<file path="src/rtl/data_cache_pkg.sv">
// Shared types and funct3 size encodings for the direct-mapped write-through data cache.
package data_cache_pkg;

  typedef enum logic [1:0] {
    IDLE  = 2'd0,
    FILL  = 2'd1,
    WRITE = 2'd2
  } cacheState_t;

  localparam logic [2:0] LB  = 3'b000;
  localparam logic [2:0] LH  = 3'b001;
  localparam logic [2:0] LW  = 3'b010;
  localparam logic [2:0] LBU = 3'b100;
  localparam logic [2:0] LHU = 3'b101;

  localparam logic [2:0] SB  = 3'b000;
  localparam logic [2:0] SH  = 3'b001;
  localparam logic [2:0] SW  = 3'b010;

endpackage

</file>
<file path="src/rtl/data_cache_align.sv">
// Combinational load extraction (sign/zero extension) and store lane placement.
// Misaligned halfword/word offsets are truncated to their natural alignment.
module data_cache_align
  import data_cache_pkg::*;
#(
  parameter int DATA_WIDTH = 32
) (
  input  logic [2:0]            sizeCtr,
  input  logic [1:0]            byteOff,
  input  logic [DATA_WIDTH-1:0] rawWord,
  input  logic [DATA_WIDTH-1:0] storeData,
  output logic [DATA_WIDTH-1:0] loadData,
  output logic [DATA_WIDTH-1:0] storeWord,
  output logic [3:0]            byteEn
);

  logic [7:0]  byteVal;
  logic [15:0] halfVal;

  assign byteVal = rawWord[{byteOff, 3'b000} +: 8];
  assign halfVal = rawWord[{byteOff[1], 4'b0000} +: 16];

  always_comb begin
    // NOTE: every output gets a default before the case, so no path can infer a latch.
    loadData = rawWord;
    case (sizeCtr)
      LB:      loadData = {{(DATA_WIDTH-8){byteVal[7]}}, byteVal};
      LH:      loadData = {{(DATA_WIDTH-16){halfVal[15]}}, halfVal};
      LBU:     loadData = {{(DATA_WIDTH-8){1'b0}}, byteVal};
      LHU:     loadData = {{(DATA_WIDTH-16){1'b0}}, halfVal};
      default: loadData = rawWord;
    endcase
  end

  always_comb begin
    storeWord = storeData;
    byteEn    = 4'b1111;
    case (sizeCtr)
      SB: begin
        storeWord = {4{storeData[7:0]}};
        byteEn    = 4'b0001 << byteOff;
      end
      SH: begin
        storeWord = {2{storeData[15:0]}};
        byteEn    = byteOff[1] ? 4'b1100 : 4'b0011;
      end
      default: begin
        storeWord = storeData;
        byteEn    = 4'b1111;
      end
    endcase
  end

endmodule

</file>
<file path="src/rtl/data_cache.sv">
// Direct-mapped, one-word-per-line, write-through / no-write-allocate data cache.
// Read hits return in the same cycle; misses and all stores go to backing memory.
module data_cache
  import data_cache_pkg::*;
#(
  parameter int DATA_WIDTH = 32,
  parameter int ADDR_WIDTH = 32,
  parameter int SETS       = 16
) (
  input  logic                  clk,
  input  logic                  rst,
  input  logic                  memRead,
  input  logic                  memWrite,
  input  logic [2:0]            sizeCtr,
  input  logic [ADDR_WIDTH-1:0] addr,
  input  logic [DATA_WIDTH-1:0] writeData,
  output logic [DATA_WIDTH-1:0] readData,
  output logic                  stall,
  output logic                  bmReq,
  output logic                  bmWe,
  output logic [ADDR_WIDTH-1:0] bmAddr,
  output logic [DATA_WIDTH-1:0] bmWData,
  output logic [3:0]            bmByteEn,
  input  logic                  bmAck,
  input  logic [DATA_WIDTH-1:0] bmRData
);

  localparam int IDX_W = $clog2(SETS);
  localparam int TAG_W = ADDR_WIDTH - 2 - IDX_W;

  cacheState_t state, nextState;

  logic [SETS-1:0]       validArr;
  logic [TAG_W-1:0]      tagArr  [SETS];
  logic [DATA_WIDTH-1:0] dataArr [SETS];

  logic [IDX_W-1:0]      index;
  logic [TAG_W-1:0]      reqTag;
  logic                  hit;
  logic                  isWrite;
  logic                  isRead;
  logic [DATA_WIDTH-1:0] lineWord;
  logic [DATA_WIDTH-1:0] loadWord;

  assign index   = addr[2+IDX_W-1:2];
  assign reqTag  = addr[ADDR_WIDTH-1:2+IDX_W];
  assign hit     = validArr[index] && (tagArr[index] == reqTag);
  assign isWrite = memWrite;
  assign isRead  = memRead && !memWrite;
  assign bmAddr  = {addr[ADDR_WIDTH-1:2], 2'b00};

  // During a fill the returning word is forwarded straight through extraction.
  assign lineWord = (state == FILL) ? bmRData : dataArr[index];

  data_cache_align #(.DATA_WIDTH(DATA_WIDTH)) alignUnit (
    .sizeCtr   (sizeCtr),
    .byteOff   (addr[1:0]),
    .rawWord   (lineWord),
    .storeData (writeData),
    .loadData  (loadWord),
    .storeWord (bmWData),
    .byteEn    (bmByteEn)
  );

  always_comb begin
    nextState = state;
    stall     = 1'b0;
    bmReq     = 1'b0;
    bmWe      = 1'b0;
    readData  = '0;
    case (state)
      IDLE: begin
        if (isWrite) begin
          stall     = 1'b1;
          nextState = WRITE;
        end else if (isRead) begin
          if (hit) begin
            readData = loadWord;
          end else begin
            stall     = 1'b1;
            nextState = FILL;
          end
        end
      end
      FILL: begin
        bmReq = 1'b1;
        stall = !bmAck;
        if (bmAck) begin
          readData  = loadWord;
          nextState = IDLE;
        end
      end
      WRITE: begin
        bmReq = 1'b1;
        bmWe  = 1'b1;
        stall = !bmAck;
        if (bmAck) nextState = IDLE;
      end
      default: nextState = IDLE;
    endcase
    // Reset overrides everything and abandons any outstanding transaction.
    if (rst) begin
      nextState = IDLE;
      stall     = 1'b0;
      bmReq     = 1'b0;
      bmWe      = 1'b0;
      readData  = '0;
    end
  end

  always_ff @(posedge clk) begin
    // NOTE: non-blocking assignments so every flop samples pre-edge values together.
    if (rst) begin
      state    <= IDLE;
      validArr <= '0;
    end else begin
      state <= nextState;
      if (state == FILL && bmAck) validArr[index] <= 1'b1;
    end
  end

  // NOTE: tag and data arrays are deliberately not reset; the valid bits alone qualify them.
  always_ff @(posedge clk) begin
    if (!rst && state == FILL && bmAck) begin
      tagArr[index]  <= reqTag;
      dataArr[index] <= bmRData;
    end
    if (!rst && state == WRITE && bmAck && hit) begin
      for (int b = 0; b < 4; b++) begin
        if (bmByteEn[b]) dataArr[index][8*b +: 8] <= bmWData[8*b +: 8];
      end
    end
  end

endmodule

</file>
<file path="config.mk">
export PLATFORM = asap7
export DESIGN_NAME = data_cache
export DESIGN_NICKNAME = d
export VERILOG_FILES = /design/src/rtl/data_cache_pkg.sv /design/src/rtl/data_cache_align.sv /design/src/rtl/data_cache.sv
export SDC_FILE = /design/constraint.sdc
export NUM_CORES = 1
export LEC_CHECK = 0
export BUFFER_PORTS_ARGS = -buffer_cell BUFx2_ASAP7_75t_R
export CORE_UTILIZATION = 63
export CORNER = BC
export CTS_BUF_LIST = BUFx16f_ASAP7_75t_R
export DETAILED_ROUTE_END_ITERATION = 10
export HOLD_SLACK_MARGIN = 2.0
export PLACE_DENSITY_LB_ADDON = 0.2
export REMOVE_ABC_BUFFERS = 1
export SLEW_MARGIN = 20
export SYNTH_ARGS = -nofsm -noshare
export SYNTH_HDL_FRONTEND = slang
export SYNTH_SLANG_ARGS = --single-unit
</file>
<file path="constraint.sdc">
# times in ps, capacitances in fF
create_clock -name clk -period 450 [get_ports clk]
set_input_delay 45 -clock clk [delete_from_list [all_inputs] [get_ports clk]]
set_output_delay 45 -clock clk [all_outputs]
set_load 1 [all_outputs]
</file>
### Word-level counts from Yosys, hierarchy flattened

Memory sizes are Yosys's and may differ from the RTL's.
Cells that the tools add are included.
W data, S select, Z words.

| storage, ports and cells | value |
|---|---|
| register bits after elaboration | 18 |
| bits in writable memories | 928 |
| bits of input ports | 104 |
| output and inout port bits | 103 |
| memories | 2 |

| cells by class | value |
|---|---|
| order comparisons | 2 |
| eq/ne operators | 9 |
| shift operators | 3 |
| mux-type cells | 47 |
| bitwise gates (word level) | 5 |
| reductions and logical operators | 16 |

Memory list:

| memory | words | width | read ports | clocked after memory_dff | write ports | line | text |
|---|---|---|---|---|---|---|---|
| dataArr | 16 | 32 | 1 | 0 | 1 | data_cache.sv:35 | `logic [DATA_WIDTH-1:0] dataArr [SETS];` |
| tagArr | 16 | 26 | 1 | 0 | 1 | data_cache.sv:34 | `logic [TAG_W-1:0] tagArr [SETS];` |

Operator list:

| kind | count |
|---|---|
| $mux W32 | 6 |
| $pmux W32 S2 | 2 |
| $pmux W32 S4 | 1 |
| $mux W8 | 4 |
| $shiftx A32 B6 Y16 | 1 |
| $shiftx A32 B6 Y8 | 1 |
| $eq A26 B26 Y1 | 1 |
| $mux W1 | 24 |
| $or A16 B16 Y16 | 1 |
| $logic_and A1 B1 Y1 | 9 |
| $mux W2 | 4 |
| $pmux W4 S2 | 1 |
| $eq A3 B3 Y1 const B | 2 |
| $ne A3 B3 Y1 const B | 2 |
| $lt A4 B5 Y1 const B | 1 |
| $bmux W1 S4 | 1 |
| $demux W1 S4 | 1 |
| $ge A4 B1 Y1 const B | 1 |
| $mux W4 | 1 |
| $or A1 B1 Y1 | 4 |
| $pmux W2 S2 | 1 |
| $shl A1 B2 Y4 const A | 1 |
| $eq A3 B1 Y1 const B | 1 |
| $logic_not A1 Y1 | 3 |
| other kinds (8) | 8 |

### Depth between registers and ports, before layout

Gate-level depths: netlist of run 1.

| depth | value |
|---|---|
| depth in word-level cells | 9 |
| mapped depth | 17 |

### Cells and area by module

From an unflattened synthesis of run 1, not the netlist that was laid out.

| second synthesis, totals | value |
|---|---|
| cells, all modules | 7484 |
| area total of the unflattened synthesis | 869.916 µm² |

Modules (own cells, without submodules):

| module | times used | cells each | area each (µm²) | sequential area each (µm²) |
|---|---|---|---|---|
| data_cache | 1 | 7312 | 853.149 | 275.854 |
| data_cache_align | 1 | 172 | 16.767 | 0.000 |

### Worst setup path after synthesis of run 1

OpenSTA, ideal clock, no wires.

| timing | value |
|---|---|
| kind | in2out |
| from | in addr[2] |
| to | out readData[11] |
| arrival time | 357.2 ps |
| slack | 47.8 ps |
| stages | 15 |
| buffers on the path | 6 |
| cells stage by stage | BUFx6f BUFx6f BUFx6f BUFx6f OA211x2 AO21x1 AOI22x1 AND5x1 AND5x1 AND4x1 BUFx3 AND4x1 AO21x2 BUFx3 OA21x2 |

| between the ends | value |
|---|---|
| cells in the longest elaborated chain, start to end | 9 |

RTL lines:

| what | line | text |
|---|---|---|
| start, declared | data_cache.sv:15 | `input logic [ADDR_WIDTH-1:0] addr,` |
| $mem_v2 Z16 W32 | -- |  |
| $mux W32 | data_cache.sv:53 | `assign lineWord = (state == FILL) ? bmRData : dataArr[index];` |
| $shiftx A32 B6 Y16 / $shiftx A32 B6 Y8 (equally long branches) | data_cache_align.sv:21, data_cache_align.sv:20 |  |
| $pmux W32 S4 | data_cache_align.sv:26 | `case (sizeCtr)` |
| $mux W32 | data_cache.sv:77 | `if (hit) begin` |
| $mux W32 | data_cache.sv:76 | `end else if (isRead) begin` |
| $mux W32 | data_cache.sv:73 | `if (isWrite) begin` |
| $pmux W32 S2 * | data_cache.sv:71 | `case (state)` |
| $mux W32 * | data_cache.sv:102 | `if (rst) begin` |
| end, declared | data_cache.sv:17 | `output logic [DATA_WIDTH-1:0] readData,` |

Mark *: on every way between the ends. The rest lies on a longest branch, timed or not. The select of a mux whose other input is x is not followed.

### Worst setup path after layout of run 1

| timing | value |
|---|---|
| from | in addr[2] |
| to | out readData[5] |

Same word-level chain as after synthesis.

==> results of run 1 <==
timing repair:
action,CTS,global route
hold buffers,24,0
gates resized for setup,0,6
setup endpoints to repair,0,32
setup buffers,0,2
hold endpoints to repair,87,0
cell usage in the layout (no fill, tap or decap), types with 3 or more instances in the layout:
cell / instances
INVx3: 6
NOR2x1: 436
OR2x2: 14
AND3x2: 3
OA211x2: 443
INVx1: 536
AOI22x1: 13
NAND2x2: 4
BUFx6f: 102
AO32x1: 570
NAND2x1: 546
AOI21x1: 26
AND5x2: 6
AND2x2: 111
OA21x2: 132
DFFHQNx1: 946
INVx2: 21
AO22x1: 7
XNOR2x2: 5
NOR3x1: 4
OA31x2: 5
OA33x2: 4
AO33x2: 16
BUFx2: 226
OAI21x1: 34
BUFx16f: 55
OR4x1: 67
AO21x1: 481
OR3x1: 133
BUFx3: 151
AND5x1: 15
AND4x1: 8
AND3x1: 622
AOI211x1: 467
kinds of logic (layout without fill, tap and decap cells):
group	count (synthesis)	count (layout)	share of synthesized area [%]
flip-flops	946	946	34.2
other	1	2	0.00542
XOR/XNOR	5	5	0.0994
AO/OA/AOI/OAI	2204	2204	33.5
buffers and inverters	1332	1105	10.4
AND/OR/NAND/NOR	1976	1976	21.8
worst max-delay path: stages:
cell     delay (ps)
BUFx8            19
BUFx6f           23
BUFx6f           20
BUFx6f           22
OA211x2          39
OR3x1            23
AND3x1           14
OR4x1            31
OA211x2          29
AO21x1           28
AO32x1           30
AO21x1           16
AND2x2           14
BUFx2            14
power groups by stage:
stage                     registers (mW)  clock network [mW]  logic [mW]
after floorplan                     3.51                   0       0.743
after global placement              3.51                   0       0.979
after detailed placement            3.51                   0       0.983
after CTS                           3.41                2.32       0.991
after global routing                3.40                2.40        1.04
final                               3.40                2.34        1.01
state kept, by name (all words and copies together), names as in the netlist:
register	count
dataArr	512
state	2
validArr	16
tagArr	416
how the worst min path moves through the flow:
stage | from | endpoint | slack, ps | depth (start not counted)
floorplan | validArr[3] | validArr[3] | 35 | 1
global placement | validArr[3] | validArr[3] | 36 | 1
detailed placement | validArr[3] | validArr[3] | 36 | 1
CTS | bmRData[11] | dataArr[4][11] | 2 | 4
global route | addr[31] | tagArr[12][25] | 6 | 2
finish | addr[31] | tagArr[12][25] | 7 | 2
metrics by stage:
stage	cell area (sq um)	TNS, ps
after floorplan	746	-410478
final	822	-6.44
after global placement	800	0
after global routing	822	0
after detailed placement	800	0
after CTS	822	0
layout make-up:
type,count,area (sq um),share of cell area [%]
multi-input combinational,4185,447,54.4
clock buffer,55,17.6,2.15
timing repair buffer,484,45.8,5.58
sequential,946,276,33.6
tie,2,0.0875,0.0106
inverter,532,23.3,2.84
tap,331,9.65,1.17
clock inverter,34,2.13,0.259
routing by layer:
metal	GRT usage (%)	up-vias	wire length, um
M1	-	22893	-
M2	43.8	35368	6970
M3	39.1	7262	11500
M4	7.29	821	4710
M5	3.95	52	852
M6	0.172	0	57
M7	0	-	0
==> results.md, run 1 <==
- Cell variety after synth: 38
- CTS Sinks: 946
- CP Class: in2out
- Worst setup path endpoint: readData[5]
- Ports: 207
- Max clock buf depth: 3
- Switching Share: 27.3%
- Ys async rst share: 0%
- Vias per std cell: 10.1
- Iter 0 DRT Violations: 2134
- Number of fill cells in the layout: 6694
- R2R Setup Slk: 34 ps
- Status: complete, but fails checks
- Crit-path max FO: 30
- CTS buffer count: 49
- Worst Hold Class: in2reg
- Worst clock skew: 10.3 ps
- CTS H-tree depth: 2
- Hold Fails Final Rpt: 0
- Number of global-route vias before repair: 55.7k
- Peak Freq: 2190 MHz
- Pre-antenna DRT Iters: 4
- Share of the synthesized area in the top cell type: 34.2%
- Commonest cells post-synth: DFFHQNx1 (946), BUFx2 (675), AND3x1 (625)
- Ranking of synthesized cells by area: DFFHQNx1 (34%), AOI211x1 (10%), AO32x1 (8.2%)
- Residual DRC: 0
- RR Endpoint: dataArr[14][26]
- DR WL/cell: 3.67 um
- Critical path endpoint category: output pin
- Die Footprint: 1430 sq um
- Clock Power Share: 34.6%
- Chip height: 37.8 um
- Starting Density: 63.3%
- Crit path launch: addr[2]
- Synth warnings: 1
- Cell count after placement: 6454
- Sw power: 1.85 mW
- VDD IR max: 4470 uV
- Slew HR: 30.3%
- Worst-path clk slew: 16 ps
- Register area share after synthesis: 34.2%
- Share of layout cells above drive strength 1: 21.2%
- GPL Wtd Cong: 0.629
- Worst Max-Slew Pin Slew: 223 ps
- Gate power share: 15.0%
- IO Port Bufs: 204
- Synthesized flop and latch total: 946
- Syn-to-layout area delta: 1.86%
- Reg2reg path depth: 7
- Total GRT Usage: 19.3%
- Req. time, crit path: 405 ps
- Vias: 66.4k
- Reg-to-reg startpoint: state[0]
- Post-synth top flop: DFFHQNx1
- Die width: 37.8 um
- Mapped Cells: 6464
- Final std cells w/o fill: 6569
- Clock Tree Root: BUFx16f
- Largest net degree at the start of global routing: 92
- First-pass GRT wire length: 34300 um
- Diodes inserted: 0
- Post-DP HPWL: 14300 um
- Place WS: 11.7 ps
- CP Launch Type: input pin
- Worst-case hold slack: 7.09 ps
- Minimum clock period: 456 ps
- Core ar.: 1270 sq um
- Max-capacitance violation count: 0
- Unrepaired setup endpoints after global routing: no
- Overflow after GRT: 0
- Failing checks: negative setup slack
- Nets: 6304
- Sequential share of power: 50.3%
- Final core occ: 64.5%
- Data arrival, critical path: 411 ps
- LEAKAGE: 529 nW
- Final WL: 24100 um
- Tcrit/Tclk final: 101%
- Area leader, netlist: DFFHQNx1
- Number of cell rows: 132
- Leading cell type by number of instances after synthesis: DFFHQNx1
- Mapped Area: 807 sq um
- Internal: 4.91 mW
- Setup-failing EPs final: 1
- Worst-skew pair later-pin latency: 75 ps
- Final worst slack: -6.44 ps
- Fin. max-slew vios: 0
- Antenna Violating Nets Remaining: 0
- Power density over cell area: 8220 nW/um^2
- CTS tree: done
- Pwr Total: 6.76 mW
- Synthesized area per cell: 0.125 sq um
Note: power is estimated with default switching activity, not from simulation.
==> inputs of run 2 (changes only) <==
--- a/config.mk
+++ b/config.mk
@@ -12,7 +12,6 @@
 export DETAILED_ROUTE_END_ITERATION = 10
 export HOLD_SLACK_MARGIN = 2.0
 export PLACE_DENSITY_LB_ADDON = 0.2
-export REMOVE_ABC_BUFFERS = 1
 export SLEW_MARGIN = 20
 export SYNTH_ARGS = -nofsm -noshare
 export SYNTH_HDL_FRONTEND = slang
==> run 2 against run 1 <==
  * The flow finishes with violations (max-slew violations, negative setup slack)
  * Register-to-register slack got worse by 12 ps
  * Non-clock buffer count rose by 51
  * Total power rose by 1.7%
  * Critical path depth fell by 1
  * Sequential power barely moved
  * Combinational power barely moved
  * Routed wire length rose by 4.3%
  * Largest cell class unchanged
  * Highest routed layer unchanged
==> results.md, run 2 (synthesis results as in run 1) <==
- Max clock buf depth: 3 (unchanged)
- Largest net degree at the start of global routing: 147 (was 92)
- IO Port Bufs: 204 (unchanged)
- Antenna Violating Nets Remaining: 0 (unchanged)
- CTS tree: done (unchanged)
- WP depth: 13 (was 14)
- Core ar.: 1270 sq um (unchanged)
- DR WL/cell: 3.80 um (was 3.67 um)
- Unrepaired setup endpoints after global routing: no (unchanged)
- Vias per std cell: 10.1 (about the same)
- Worst-path clk slew: 17 ps (was 16 ps)
- Final std cells w/o fill: 6623 (was 6569)
- Max reg flops: 512 (unchanged)
- Most frequent cells in the layout: DFFHQNx1 (946), AND3x1 (623), AO32x1 (570) (was DFFHQNx1 (946), AND3x1 (622), AO32x1 (570))
- Top Registers: dataArr x512, tagArr x416, validArr x16 (unchanged)
- CP Launch Type: input pin (unchanged)
- Crit-path max FO: 54 (was 30)
- Worst Hold Class: in2reg (unchanged)
- Number of cell rows: 132 (unchanged)
- Pre-antenna DRT Iters: 5 (was 4)
- CP Buf/Inv Count: 5 (unchanged)
- Req. time, crit path: 405 ps (about the same)
- Hold Fails Final Rpt: 0 (unchanged)
- Slew HR: -17.5% (was 30.3%)
- Peak Freq: 2210 MHz (was 2190 MHz)
- Critical path endpoint category: output pin (unchanged)
- CTS buffer count: 50 (was 49)
- Register area: 276 sq um (unchanged)
- Final worst slack: -3.12 ps (was -6.44 ps)
- Cell count after placement: 6511 (was 6454)
- Top cell family by delay on the critical path: buffers and inverters (was compound AO/OA/AOI/OAI gates)
- R2R Setup Slk: 22 ps (was 34 ps)
- Most common cell type on the critical path: BUFx6f (unchanged)
- Nets: 6356 (was 6304)
- Overflow after GRT: 0 (unchanged)
- Number of fill cells in the layout: 6601 (was 6694)
- Total GRT Usage: 20.1% (was 19.3%)
- Number of global-route vias before repair: 55.9k (was 55.7k)
- Worst-case hold slack: 8.57 ps (was 7.09 ps)
- Worst setup path endpoint: readData[2] (was readData[5])
- M2 wire length: 6960 um (was 6970 um)
- GPL Wtd Cong: 0.620 (was 0.629)
- M4 wire len: 4870 um (was 4710 um)
- CP Class: in2out (unchanged)
- Uppermost layer routed: M6 (unchanged)
- Placement Cell Area: 806 sq um (was 800 sq um)
- M3 Wirelength: 12000 um (was 11500 um)
- Tcrit/Tclk final: 101% (about the same)
- Crit path cell chain: BUFx8 > BUFx6f > BUFx12f > BUFx6f > OA211x2 > OR3x1 > AND3x1 > OR4x1 > OA21x2 > AO32x1 > AO21x1 > AND2x2 > BUFx2 (was BUFx8 > BUFx6f > BUFx6f > BUFx6f > OA211x2 > OR3x1 > AND3x1 > OR4x1 > OA211x2 > AO21x1 > AO32x1 > AO21x1 > AND2x2 > BUFx2)
- Vias: 66.9k (was 66.4k)
- Setup-failing EPs final: 2 (was 1)
- Post-DP HPWL: 15300 um (was 14300 um)
- Worst Max-Slew Pin Slew: 376 ps (was 223 ps)
- CTS H-tree depth: 2 (unchanged)
- Final core occ: 65.1% (was 64.5%)
- Place WS: 16.6 ps (was 11.7 ps)
- Ports: 207 (unchanged)
- Iter 0 DRT Violations: 2561 (was 2134)
- Final WL: 25200 um (was 24100 um)
- Reg-to-reg startpoint: state[0] (unchanged)
- Minimum clock period: 453 ps (was 456 ps)
- Most flops, register: dataArr (unchanged)
- Crit path max-delay cell type: OA211x2 (unchanged)
- Worst clock skew: 9.27 ps (was 10.3 ps)
- Status: complete, but fails checks (unchanged)
- Crit path launch: addr[2] (unchanged)
- First-pass GRT wire length: 35400 um (was 34300 um)
- Power density over cell area: 8290 nW/um^2 (was 8220 nW/um^2)
- Syn-to-layout area delta: 2.71% (was 1.86%)
- Data arrival, critical path: 408 ps (was 411 ps)
- VDD IR max: 4720 uV (was 4470 uV)
- Failing checks: max-slew violations, negative setup slack (was negative setup slack)
- Chip height: 37.8 um (unchanged)
- Starting Density: 63.3% (unchanged)
- Pwr Total: 6.87 mW (was 6.76 mW)
- Fin. max-slew vios: 82 (was 0)
- Residual DRC: 0 (unchanged)
- Die width: 37.8 um (unchanged)
- Multi-input logic area: 447 sq um (about the same)
- Commonest non-fill, non-tap cell in the layout: DFFHQNx1 (unchanged)
- Crit-path max cell delay: 41 ps (was 39 ps)
- Diodes inserted: 0 (unchanged)
- Clock Tree Root: BUFx16f (unchanged)
- Share of layout cells above drive strength 1: 21.8% (was 21.2%)
- Reg2reg path depth: 6 (was 7)
- CTS Sinks: 946 (unchanged)
- Die Footprint: 1430 sq um (unchanged)
- Setup TNS: -4.60 ps (was -6.44 ps)
- Worst-skew pair later-pin latency: 75 ps (about the same)
- Max-capacitance violation count: 0 (unchanged)
- LEAKAGE: 538 nW (was 529 nW)
- RR Endpoint: dataArr[6][19] (was dataArr[14][26])
- Finished Cell Area: 829 sq um (was 822 sq um)
[run 2: what timing repair did]
action                                  CTS  global route
gates resized for setup                   0             3
endpoints found under the setup margin    0            31
hold buffers                             18             0
setup buffers                             0             2
endpoints found under the hold margin    57             0
[run 2: worst min path at each step]
stage                start            end  slack (ps)  depth (start not counted)
3_5_place_dp   validArr[3]    validArr[3]          37                          1
3_3_place_gp   validArr[3]    validArr[3]          36                          1
6_report          addr[17]  tagArr[5][11]           9                          2
4_1_cts           addr[26]  tagArr[2][20]           3                          2
2_1_floorplan  validArr[3]    validArr[3]          35                          1
5_1_grt           addr[17]  tagArr[5][11]           6                          2
[run 2: layout make-up]
type	instances	area share, %
clock buffer	58	2.24
clock inverter	34	0.304
inverter	532	2.81
multi-input combinational	4185	54.0
sequential	946	33.3
tap	331	1.16
tie	2	0.0106
timing repair buffer	535	6.21
[run 2: per-layer routing]
layer	vias to the layer above	GRT usage (%)
M7	-	0
M1	22999	-
M4	974	7.60
M3	7479	40.9
M6	0	0.233
M5	50	5.88
M2	35429	43.9
[run 2: worst register-to-register path, delay by kind of cell, from the launching register on]
family	cells	stage delay, ps
AOI/OAI and AO/OA	1	181
buffers and inverters	2	99
DFF	1	56
and+or+nand+nor	3	85
[run 2: power breakdown]
part / internal [mW] / total [mW] / switching (mW)
registers: 3.33 / 3.40 / 0.0749
logic: 0.453 / 1.04 / 0.587
clock network: 1.21 / 2.43 / 1.22
